## src/rtl/md_sequencer.sv

```systemverilog
// Multiply/divide sequencer: starts the mult or div unit, waits for completion, commits Hi/Lo.
// Optional MD_EARLY_ZERO_EN: flags a zero divisor in START instead of waiting for DIVQ.
module md_sequencer #(
  parameter int unsigned MAX_CYCLES = 64,
  parameter int unsigned CNT_W      = 7
) (
  input  logic        clk,
  input  logic        reset,
  input  logic        md_start,
  input  logic [1:0]  md_op,
  input  logic        md_abort,
  input  logic        mult_end,
  input  logic        div_end,
  input  logic        DIVQ,
  input  logic [31:0] DIV_B_in,
  output logic        mult_ctrl,
  output logic        div_ctrl,
  output logic        DIVASelect,
  output logic        DIVBSelect,
  output logic        MDSelect,
  output logic        HiCtrl,
  output logic        LoCtrl,
  output logic        md_busy,
  output logic        md_done,
  output logic        md_div_zero,
  output logic        md_timeout
);

  typedef enum logic [2:0] {
    StIdle,
    StStart,
    StWait,
    StWrite,
    StDone,
    StExc,
    StTmo
  } state_e;

  localparam logic [1:0] OpMult = 2'b00;
  localparam logic [1:0] OpDivm = 2'b10;
  localparam logic [1:0] OpRsvd = 2'b11;

  localparam logic [CNT_W-1:0] CntLast = CNT_W'(MAX_CYCLES - 1);
  localparam logic [CNT_W-1:0] CntOne  = CNT_W'(1);

  state_e           state_q, state_d;
  logic [CNT_W-1:0] cnt_q, cnt_d;
  logic [1:0]       op_q, op_d;
  logic             is_mult;
  logic             flag;
  logic             early_zero;
  logic             in_path;

  assign is_mult = (op_q == OpMult);
  // Only the selected unit's completion flag matters.
  assign flag    = is_mult ? mult_end : div_end;

`ifdef MD_EARLY_ZERO_EN
  assign early_zero = !is_mult && (DIV_B_in == '0);
`else
  logic unused_div_b;
  assign unused_div_b = ^DIV_B_in;
  assign early_zero   = 1'b0;
`endif

  always_comb begin
    state_d = state_q;
    cnt_d   = cnt_q;
    op_d    = op_q;
    unique case (state_q)
      StIdle: begin
        if (md_start && (md_op != OpRsvd)) begin
          op_d    = md_op;
          state_d = StStart;
        end
      end
      StStart: begin
        cnt_d   = '0;
        state_d = early_zero ? StExc : StWait;
      end
      StWait: begin
        if (cnt_q != '1) begin
          cnt_d = cnt_q + CntOne;
        end
        // Completion wins over timeout in the same cycle.
        if (flag) begin
          state_d = (!is_mult && DIVQ) ? StExc : StWrite;
        end else if (cnt_q == CntLast) begin
          state_d = StTmo;
        end
      end
      StWrite: state_d = StDone;
      StDone, StExc, StTmo: state_d = StIdle;
      default: state_d = StIdle;
    endcase
    if (md_abort && (state_q != StIdle)) begin
      state_d = StIdle;
    end
  end

  always_ff @(posedge clk or posedge reset) begin
    if (reset) begin
      state_q <= StIdle;
      cnt_q   <= '0;
      op_q    <= OpMult;
    end else begin
      state_q <= state_d;
      cnt_q   <= cnt_d;
      op_q    <= op_d;
    end
  end

  assign in_path = (state_q == StStart) || (state_q == StWait) || (state_q == StWrite);

  always_comb begin
    mult_ctrl   = (state_q == StStart) && is_mult;
    div_ctrl    = (state_q == StStart) && !is_mult && !early_zero;
    DIVASelect  = in_path && (op_q == OpDivm);
    DIVBSelect  = in_path && (op_q == OpDivm);
    MDSelect    = in_path && is_mult;
    HiCtrl      = (state_q == StWrite);
    LoCtrl      = (state_q == StWrite);
    md_busy     = (state_q != StIdle);
    md_done     = (state_q == StDone);
    md_div_zero = (state_q == StExc);
    md_timeout  = (state_q == StTmo);
  end

endmodule

```

## config.mk

```make
export PLATFORM = asap7
export DESIGN_NAME = md_sequencer
export DESIGN_NICKNAME = d
export VERILOG_FILES = /design/src/rtl/md_sequencer.sv
export SDC_FILE = /design/constraint.sdc
export NUM_CORES = 1
export LEC_CHECK = 0
export ABC_AREA = 1
export ABC_CLOCK_PERIOD_IN_PS = 261
export BUFFER_PORTS_ARGS = -buffer_cell BUFx2_ASAP7_75t_R
export CORE_MARGIN = 1
export CORE_UTILIZATION = 47
export CORNER = TC
export CTS_CLUSTER_DIAMETER = 25
export DETAILED_ROUTE_END_ITERATION = 10
export PLACE_DENSITY = 0.9
export SLEW_MARGIN = 5
export SYNTH_ARGS = -nofsm -noshare
export SYNTH_HDL_FRONTEND = slang
export SYNTH_SLANG_ARGS = --single-unit
```

## constraint.sdc

```tcl
# times in ps, capacitances in fF
create_clock -name clk -period 261 [get_ports clk]
set_input_delay 26.1 -clock clk [delete_from_list [all_inputs] [get_ports clk]]
set_output_delay 26.1 -clock clk [all_outputs]
set_load 1 [all_outputs]
```

After elaboration in Yosys (flattened, before gate mapping)
Cells that the tools add are included.
- register bits after elaboration: 12
- input bits: 41
- output and inout bits: 11
- $add $sub $neg: 1
- equal/unequal tests: 13
- muxes and demuxes: 9
- reduce and logical (&&, ||, !) cells: 17
- operators by type and width (cell ; count):
    2-to-1 mux 3 bit ; 5
    case mux 7 bit (2 select lines) ; 1
    case mux 3 bit (4 select lines) ; 1
    == test 3 bit (second input constant) ; 3
    adder 7 x 1 -> 7 bit (second input constant) ; 1
    == test 7 x 6 -> 1 bit (second input constant) ; 1
    logical AND 1 bit ; 7
    2-to-1 mux 7 bit ; 1
    inequality test 7 bit (second input constant) ; 1
    == test 3 x 2 -> 1 bit (second input constant) ; 2
    AND reduction 2 bit ; 3
    inequality test 2 bit (second input constant) ; 2
    inequality test 4 bit (second input constant) ; 1
    == test 3 x 1 -> 1 bit (second input constant) ; 1
    zero test 3 bit ; 1
    inequality test 3 bit (second input constant) ; 1
    nonzero test 3 bit ; 1
    == test 2 bit (second input constant) ; 1
    zero test 2 bit ; 1
    logical OR 1 bit ; 2
    nonzero test 2 bit ; 1
    zero test 1 bit ; 1
    2-to-1 mux 1 bit ; 1

Logic depth before layout (Yosys ltp)
Gate-level depths: netlist (run 1).
- word-level depth: 7
- mapped depth: 6
- gate-level depth less buffers: 6

Worst setup path before layout (run 1)
Ideal clock, no wire load.
- kind: reg-to-reg
- start: register cnt_q[0]
- end: register cnt_q[0]
- arrival time: 195.9 ps
- required time: 233.1 ps
- slack: 37.2 ps
- cell stages (with the launch flop): 6
- buffers on the path: 0
- path through: DFFASRHQNx1 > NOR2x2 > NAND3x2 > OAI21x1 > NAND2x1 > OAI21x1
- longest elaborated chain between the ends: 3
- elaborated cells on any way between the ends: 6
- ends and longest elaborated chain (element ; line ; source):
    start, declared ; 47 ; logic [CNT_W-1:0] cnt_q, cnt_d;
    start signal, assigned ; 108 ; cnt_q <= cnt_d;
    adder 7 x 1 -> 7 bit / inequality test 7 bit (equally long branches) ; 83, 82 ;
    2-to-1 mux 7 bit / inequality test 2 bit (equally long branches) ; - ;
    case mux 7 bit (2 select lines) / AND reduction 2 bit (equally long branches) ; - ;
Several ways; a longest one is shown, not always the timed one. The select of a mux whose other input is x is not followed.
A chain may end at the register's enable or synchronous reset.

Worst setup path after layout (run 1)
- start: register state_q[2]
- end: output port DIVASelect
- longest elaborated chain between the ends: 4
- elaborated cells on any way between the ends: 6
- ends and longest elaborated chain (element ; line ; source):
    start, declared ; 46 ; state_e state_q, state_d;
    start signal, assigned ; 103 ; state_q <= StIdle;
    start signal, assigned ; 107 ; state_q <= state_d;
    == test 3 x 1 -> 1 bit / == test 3 x 2 -> 1 bit (equally long branches) ; 113 ; assign in_path = (state_q == StStart) || (state_q == StWait) || (state_q == StWrite);
    logical OR 1 bit ; 113 ;
    logical OR 1 bit * ; 113 ;
    logical AND 1 bit * ; 118 ; DIVASelect = in_path && (op_q == OpDivm);
    end, declared ; 18 ; output logic DIVASelect,
Mark *: on every way between the ends. The rest lies on a longest branch, timed or not.

==> results of run 1 <==
-- worst max-delay path, cell delays in order (launching register included) --
cell and delay [ps]:
DFFASRHQNx1 82, BUFx3 34, AND2x4 21, AND3x1 26, BUFx2 21
-- power by group --
group	leakage (uW)	internal, uW	switching, uW
clock	0.000443	24.5	18.3
combinational	0.0101	81.2	107
sequential	0.00185	60.9	14.9
total	0.0124	167	140
-- timing repair --
item	CTS	global route
endpoints found under the hold margin	1	0
setup endpoints to repair	2	6
pin swaps	1	0
gates resized for setup	1	0
hold buffers	1	0
setup buffers	1	2
-- stage by stage --
step	total power, uW	setup slack [ps]	hold WS, ps
final	307.0	8.911	3.071
after global routing	319.3	1.923	2.291
after CTS	298.5	0.2253	3.030
after detailed placement	250.4	31.33	45.60
after global placement	247.4	34.90	45.13
after floorplan	220.7	37.17	23.55
-- synthesized netlist by cell type (all sizes together) --
cell,number
AND4,1
TIEHI,1
AOI22,2
OAI21,7
NAND2,16
OA21,2
NAND3,7
OR3,5
BUF,5
AND2,5
AOI21,1
AND3,8
DFFASRHQN,12
AO21,2
INV,17
NOR2,14
-- worst paths after layout --
path                                   end  cells after the start  startpoint
worst max register to register    cnt_q[5]                      5    cnt_q[1]
worst max-delay path            DIVASelect                      4  state_q[2]
min in group asynchronous         cnt_q[3]                      2       reset
max in group asynchronous       state_q[1]                      2       reset
worst min-delay path               op_q[0]                      3    md_op[0]
worst min register to register    cnt_q[6]                      1    cnt_q[6]
-- cell type report --
cell class	instances	area, um2
inverter	17	0.8602
fill	154	9.987
timing repair buffer	28	2.216
tap	38	1.108
sequential	12	4.549
tie	12	0.5249
multi-input combinational	70	7.509
clock buffer	4	0.3937
-- sequential cells by signal, indices dropped and copies added, names as in the netlist --
| register | cells |
|---|---|
| op_q | 2 |
| cnt_q | 7 |
| state_q | 3 |
-- metal layers --
metal | global-route usage | part of all wire
M7 | 0 | 0
M3 | 0.1298 | 0.50
M5 | 0.01481 | 0.013
M2 | 0.1239 | 0.37
M6 | 0 | 0
M4 | 0.04187 | 0.11
-- logic make-up after synthesis --
kind of cell / Yosys count / share of synthesized area
AND/OR/NAND/NOR: 56 / 0.4354
buffers and inverters: 22 / 0.1031
AO/OA/AOI/OAI: 14 / 0.1194
flip-flops: 12 / 0.3388
other: 1 / 0.003257
==> qor.yml, run 1 <==
critical_path:
  end_kind: "output pin"
  rrSetupSlack_ps: 30
  path_max_fanout: 5
  required_ps: 235
  startpoint_type: "flip-flop"
  setup.worst_path.class: "reg2out"
  arrival_ps: 226
logic_synthesis:
  synth_top_area_cell: "DFFASRHQNx1"
  syn_area_um2: 13.43
  syn_inst: 105
  netlist-cell-type-count: 25
  yosys_warnings: 1
  synth_area_per_cell_um2: 0.1279
  ys_ff_latch: 12
  synthTopCellsByArea: "DFFASRHQNx1, NAND2x1, NOR2x1, OAI21x1, NAND3x1"
  seq_area_frac_synth: 0.3388
  synth_top_area_frac: 0.3388
status:
  status: "finished, final reports clean"
place:
  finalWeightedCongestion: 0.5112
  place_area_um2: 16.32
  dp_cells: 173
  dp_hpwl_um: 187.9
  portBuffers: 19
finish:
  nNetsFinal: 185
  final_common_cell: "BUFx2"
  postLayoutCellArea_um2: 17.16
  n_antenna_cell: 0
  final_cell_mix: "BUFx2, NAND2x1, INVx1, NOR2x1"
  area_growth_pct: 27.80
  finalNonFillerCells: 181
  postLayoutCoreUtil: 0.6321
  drive_above_1_share: 0.3357
cts:
  clk_pin_slew_ps: 24
  htreeDepth: 1
  clk_latency_ps: 41
  cts_buffers: 3
  clockBufferDepth: 2
  clock-sinks: 12
  cts_tree: "built"
  root_buffer: "BUFx2"
sta:
  fmax_mhz: 3967
  slew_violations: 0
  hold_viol: 0
  rsz0062_at_grt: "false"
  skew_ps: 3.189
  fin_setup_tns_ps: 0
  worst_pin_slew_ps: 100.9
  finalSetupViolCount: 0
  slew_headroom: 0.6847
  min_period_ps: 252.1
  final.period_utilization: 0.9659
route:
  wl_um: 236
  wl_per_cell_um: 1.304
  drt-initial-drc-count: 9
  drc_errors: 0
  wl_m2_um: 88
  m4_length_um: 26
  wl_m3_um: 117
  via_per_inst: 5.315
  firstDrtPassIters: 3
  vias: 962
  antenna_left: 0
die:
  die_y_um: 7.345
  die_area_um2: 53.95
  fp-row-count: 19
  die_w_um: 7.345
  core_um2: 27.15
  io_pins: 52
  initial_core_util: 0.4946
grt:
  grt_pass1_vias: 991
  overflow: 0
  grt_pass1_wl_um: 423
  grt_util_all_layers: 0.06343
  grt_max_degree: 13
flow_run:
  maxCapViolations: 0
worst_hold_path:
  hp-class: "in2reg"
power:
  ir_drop_mv: 6.360
  powerDensity_nw_per_um2: 17890
  leakage_uw: 0.01244
(Power assumes the default switching activity.)
==> run 2, diff against run 1 <==
==> constraint.sdc (replaced) <==
# times in ps, capacitances in fF
create_clock -name clk -period 261 [get_ports clk]
set_input_delay 26.1 -clock clk [delete_from_list [all_inputs] [get_ports clk]]
set_output_delay 26.1 -clock clk [all_outputs]
set_load 10 [all_outputs]
==> run 2 against run 1 <==
Non-clock buffer count is 1 higher. Cell area increased by 0.85%. Clock power fell by 33%. Clock-buffer cell count is 1 lower. Clock skew is 0.073 ps lower. Routed wire length up 3.0%. Sequential power about the same. Highest routed layer unchanged. Cell count unchanged. Combinational power grew 30%. Utilization up 0.54 points. Sequential cell count is the same. Hold slack improved by 0.40 ps.
==> qor.yml, run 2 (synthesis gave the netlist of run 1 again) <==
die:
  die_area_um2: 53.95
  die_w_um: 7.345
  die_y_um: 7.345
  initial_core_util: 0.4946
  io_pins: 52
  core_um2: 27.15
  fp-row-count: 19
critical_path:
  end_kind: "output pin"
  setup.worst_path.class: "reg2out"
  startpoint_type: "flip-flop"
  required_ps: 235
  path_max_fanout: 4
  arrival_ps: 233
route:
  wl_m2_um: 87
  vias: 962
  wl_per_cell_um: 1.343
  wl_m3_um: 123
  drt-initial-drc-count: 1
  firstDrtPassIters: 3
  wl_um: 243
  antenna_left: 0
  drc_errors: 0
  m4_length_um: 29
  via_per_inst: 5.315
place:
  finalWeightedCongestion: 0.5045
  pre_cts_slack_ps: 29.03
  dp_hpwl_um: 192
  portBuffers: 19
power:
  leakage_uw: 0.01324
  powerDensity_nw_per_um2: 20220
  ir_drop_mv: 7.305
cts:
  htreeDepth: 1
  root_buffer: "BUFx2"
  cts_tree: "built"
  clockBufferDepth: 2
  clk_pin_slew_ps: 22
  clock-sinks: 12
  cts_buffers: 3
  clk_latency_ps: 40
finish:
  nNetsFinal: 186
  largest_registers: "cnt_q x7, state_q x3, op_q x2"
  drive_above_1_share: 0.3427
  final_cell_mix: "BUFx2, NAND2x1, INVx1, NOR2x1, BUFx3"
  largest_reg_flops: 7
  postLayoutCoreUtil: 0.6375
  final_common_cell: "BUFx2"
  n_antenna_cell: 0
  top_register: "cnt_q"
  fill_cells: 138
  area_growth_pct: 28.88
sta:
  finalSetupViolCount: 0
  skew_ps: 3.115
  fmax_mhz: 3856
  rsz0062_at_grt: "true"
  fin_ws_ps: 1.693
  final.period_utilization: 0.9935
  worst_pin_slew_ps: 98.55
  hold_viol: 0
  min_period_ps: 259.3
  whs_ps: 3.469
  slew_violations: 0
  slew_headroom: 0.6920
grt:
  grt_pass1_vias: 974
  overflow: 0
  grt_max_degree: 13
  grt_pass1_wl_um: 398
  grt_util_all_layers: 0.05937
flow_run:
  maxCapViolations: 0
status:
  status: "finished, final reports clean"
worst_hold_path:
  hp-class: "in2async"
==> run 2: cell count changes in the layout (fill, tap and decap cells not counted) <==
| cell | delta |
|---|---|
| AND3x1 | -1 |
| BUFx8 | -1 |
| BUFx3 | +6 |
| AND3x2 | +1 |
| BUFx2 | -7 |
| BUFx6f | +2 |
==> run 2: repair_timing <==
| action | CTS | global route |
|---|---|---|
| setup buffers | 3 | 2 |
| gates resized for setup | 2 | 12 |
| pin swaps | 0 | 1 |
| hold buffers | 1 | 0 |
| endpoints found under the setup margin | 9 | 9 |
| endpoints found under the hold margin | 1 | 0 |
==> run 2: worst max-delay path, cell delays in order (launching register included) <==
cell	delay, ps
DFFASRHQNx1	57
BUFx3	28
BUFx3	24
INVx1	14
AND3x1	29
BUFx2	39
==> run 2: layout make-up <==
cell class                 count  area (um2)  area share
multi-input combinational     70       7.523      0.4347
sequential                    12       4.549      0.2628
timing repair buffer          29       2.522      0.1457
tap                           38       1.108     0.06403
inverter                      17      0.8602     0.04971
tie                           12      0.5249     0.03033
clock buffer                   3      0.2187     0.01264
==> run 2: per-stage QoR <==
step	instances	power [uW]	instance area, um2	setup TNS, ps
2_1_floorplan	116	269.0	13.92	0
3_3_place_gp	172	293.9	16.24	0
3_5_place_dp	172	296.8	16.24	0
4_1_cts	179	334.7	16.83	-5.434
5_1_grt	181	361.7	17.31	-13.84
6_report	181	349.9	17.31	0
==> run 2: report_power, final <==
group | switching, uW | leakage [uW] | internal (uW)
combinational | 157 | 0.0112 | 88.5
sequential | 15.1 | 0.00185 | 60.9
clock | 16.7 | 0.000205 | 11.9
total | 189 | 0.0132 | 161
==> run 2: path summary, 6_finish.rpt <==
check	from	to	slack [ps]	cells past startpoint
max	state_q[0]	HiCtrl	2	5
min	reset	op_q[0]	3	2
max reg2reg	state_q[1]	cnt_q[6]	23	7
min reg2reg	cnt_q[6]	cnt_q[6]	65	1
max in group asynchronous	reset	cnt_q[3]	233	2
min in group clk	md_op[0]	op_q[0]	5	3
==> run 2: layer usage <==
metal  global-route usage  share of wire  up-vias
M1                      -              -      393
M2                 0.1123           0.36      514
M3                 0.1243           0.51       49
M4                0.03865           0.12        6
M5                0.01481         0.0082        0
M6                      0              0        0
M7                      0              0        -
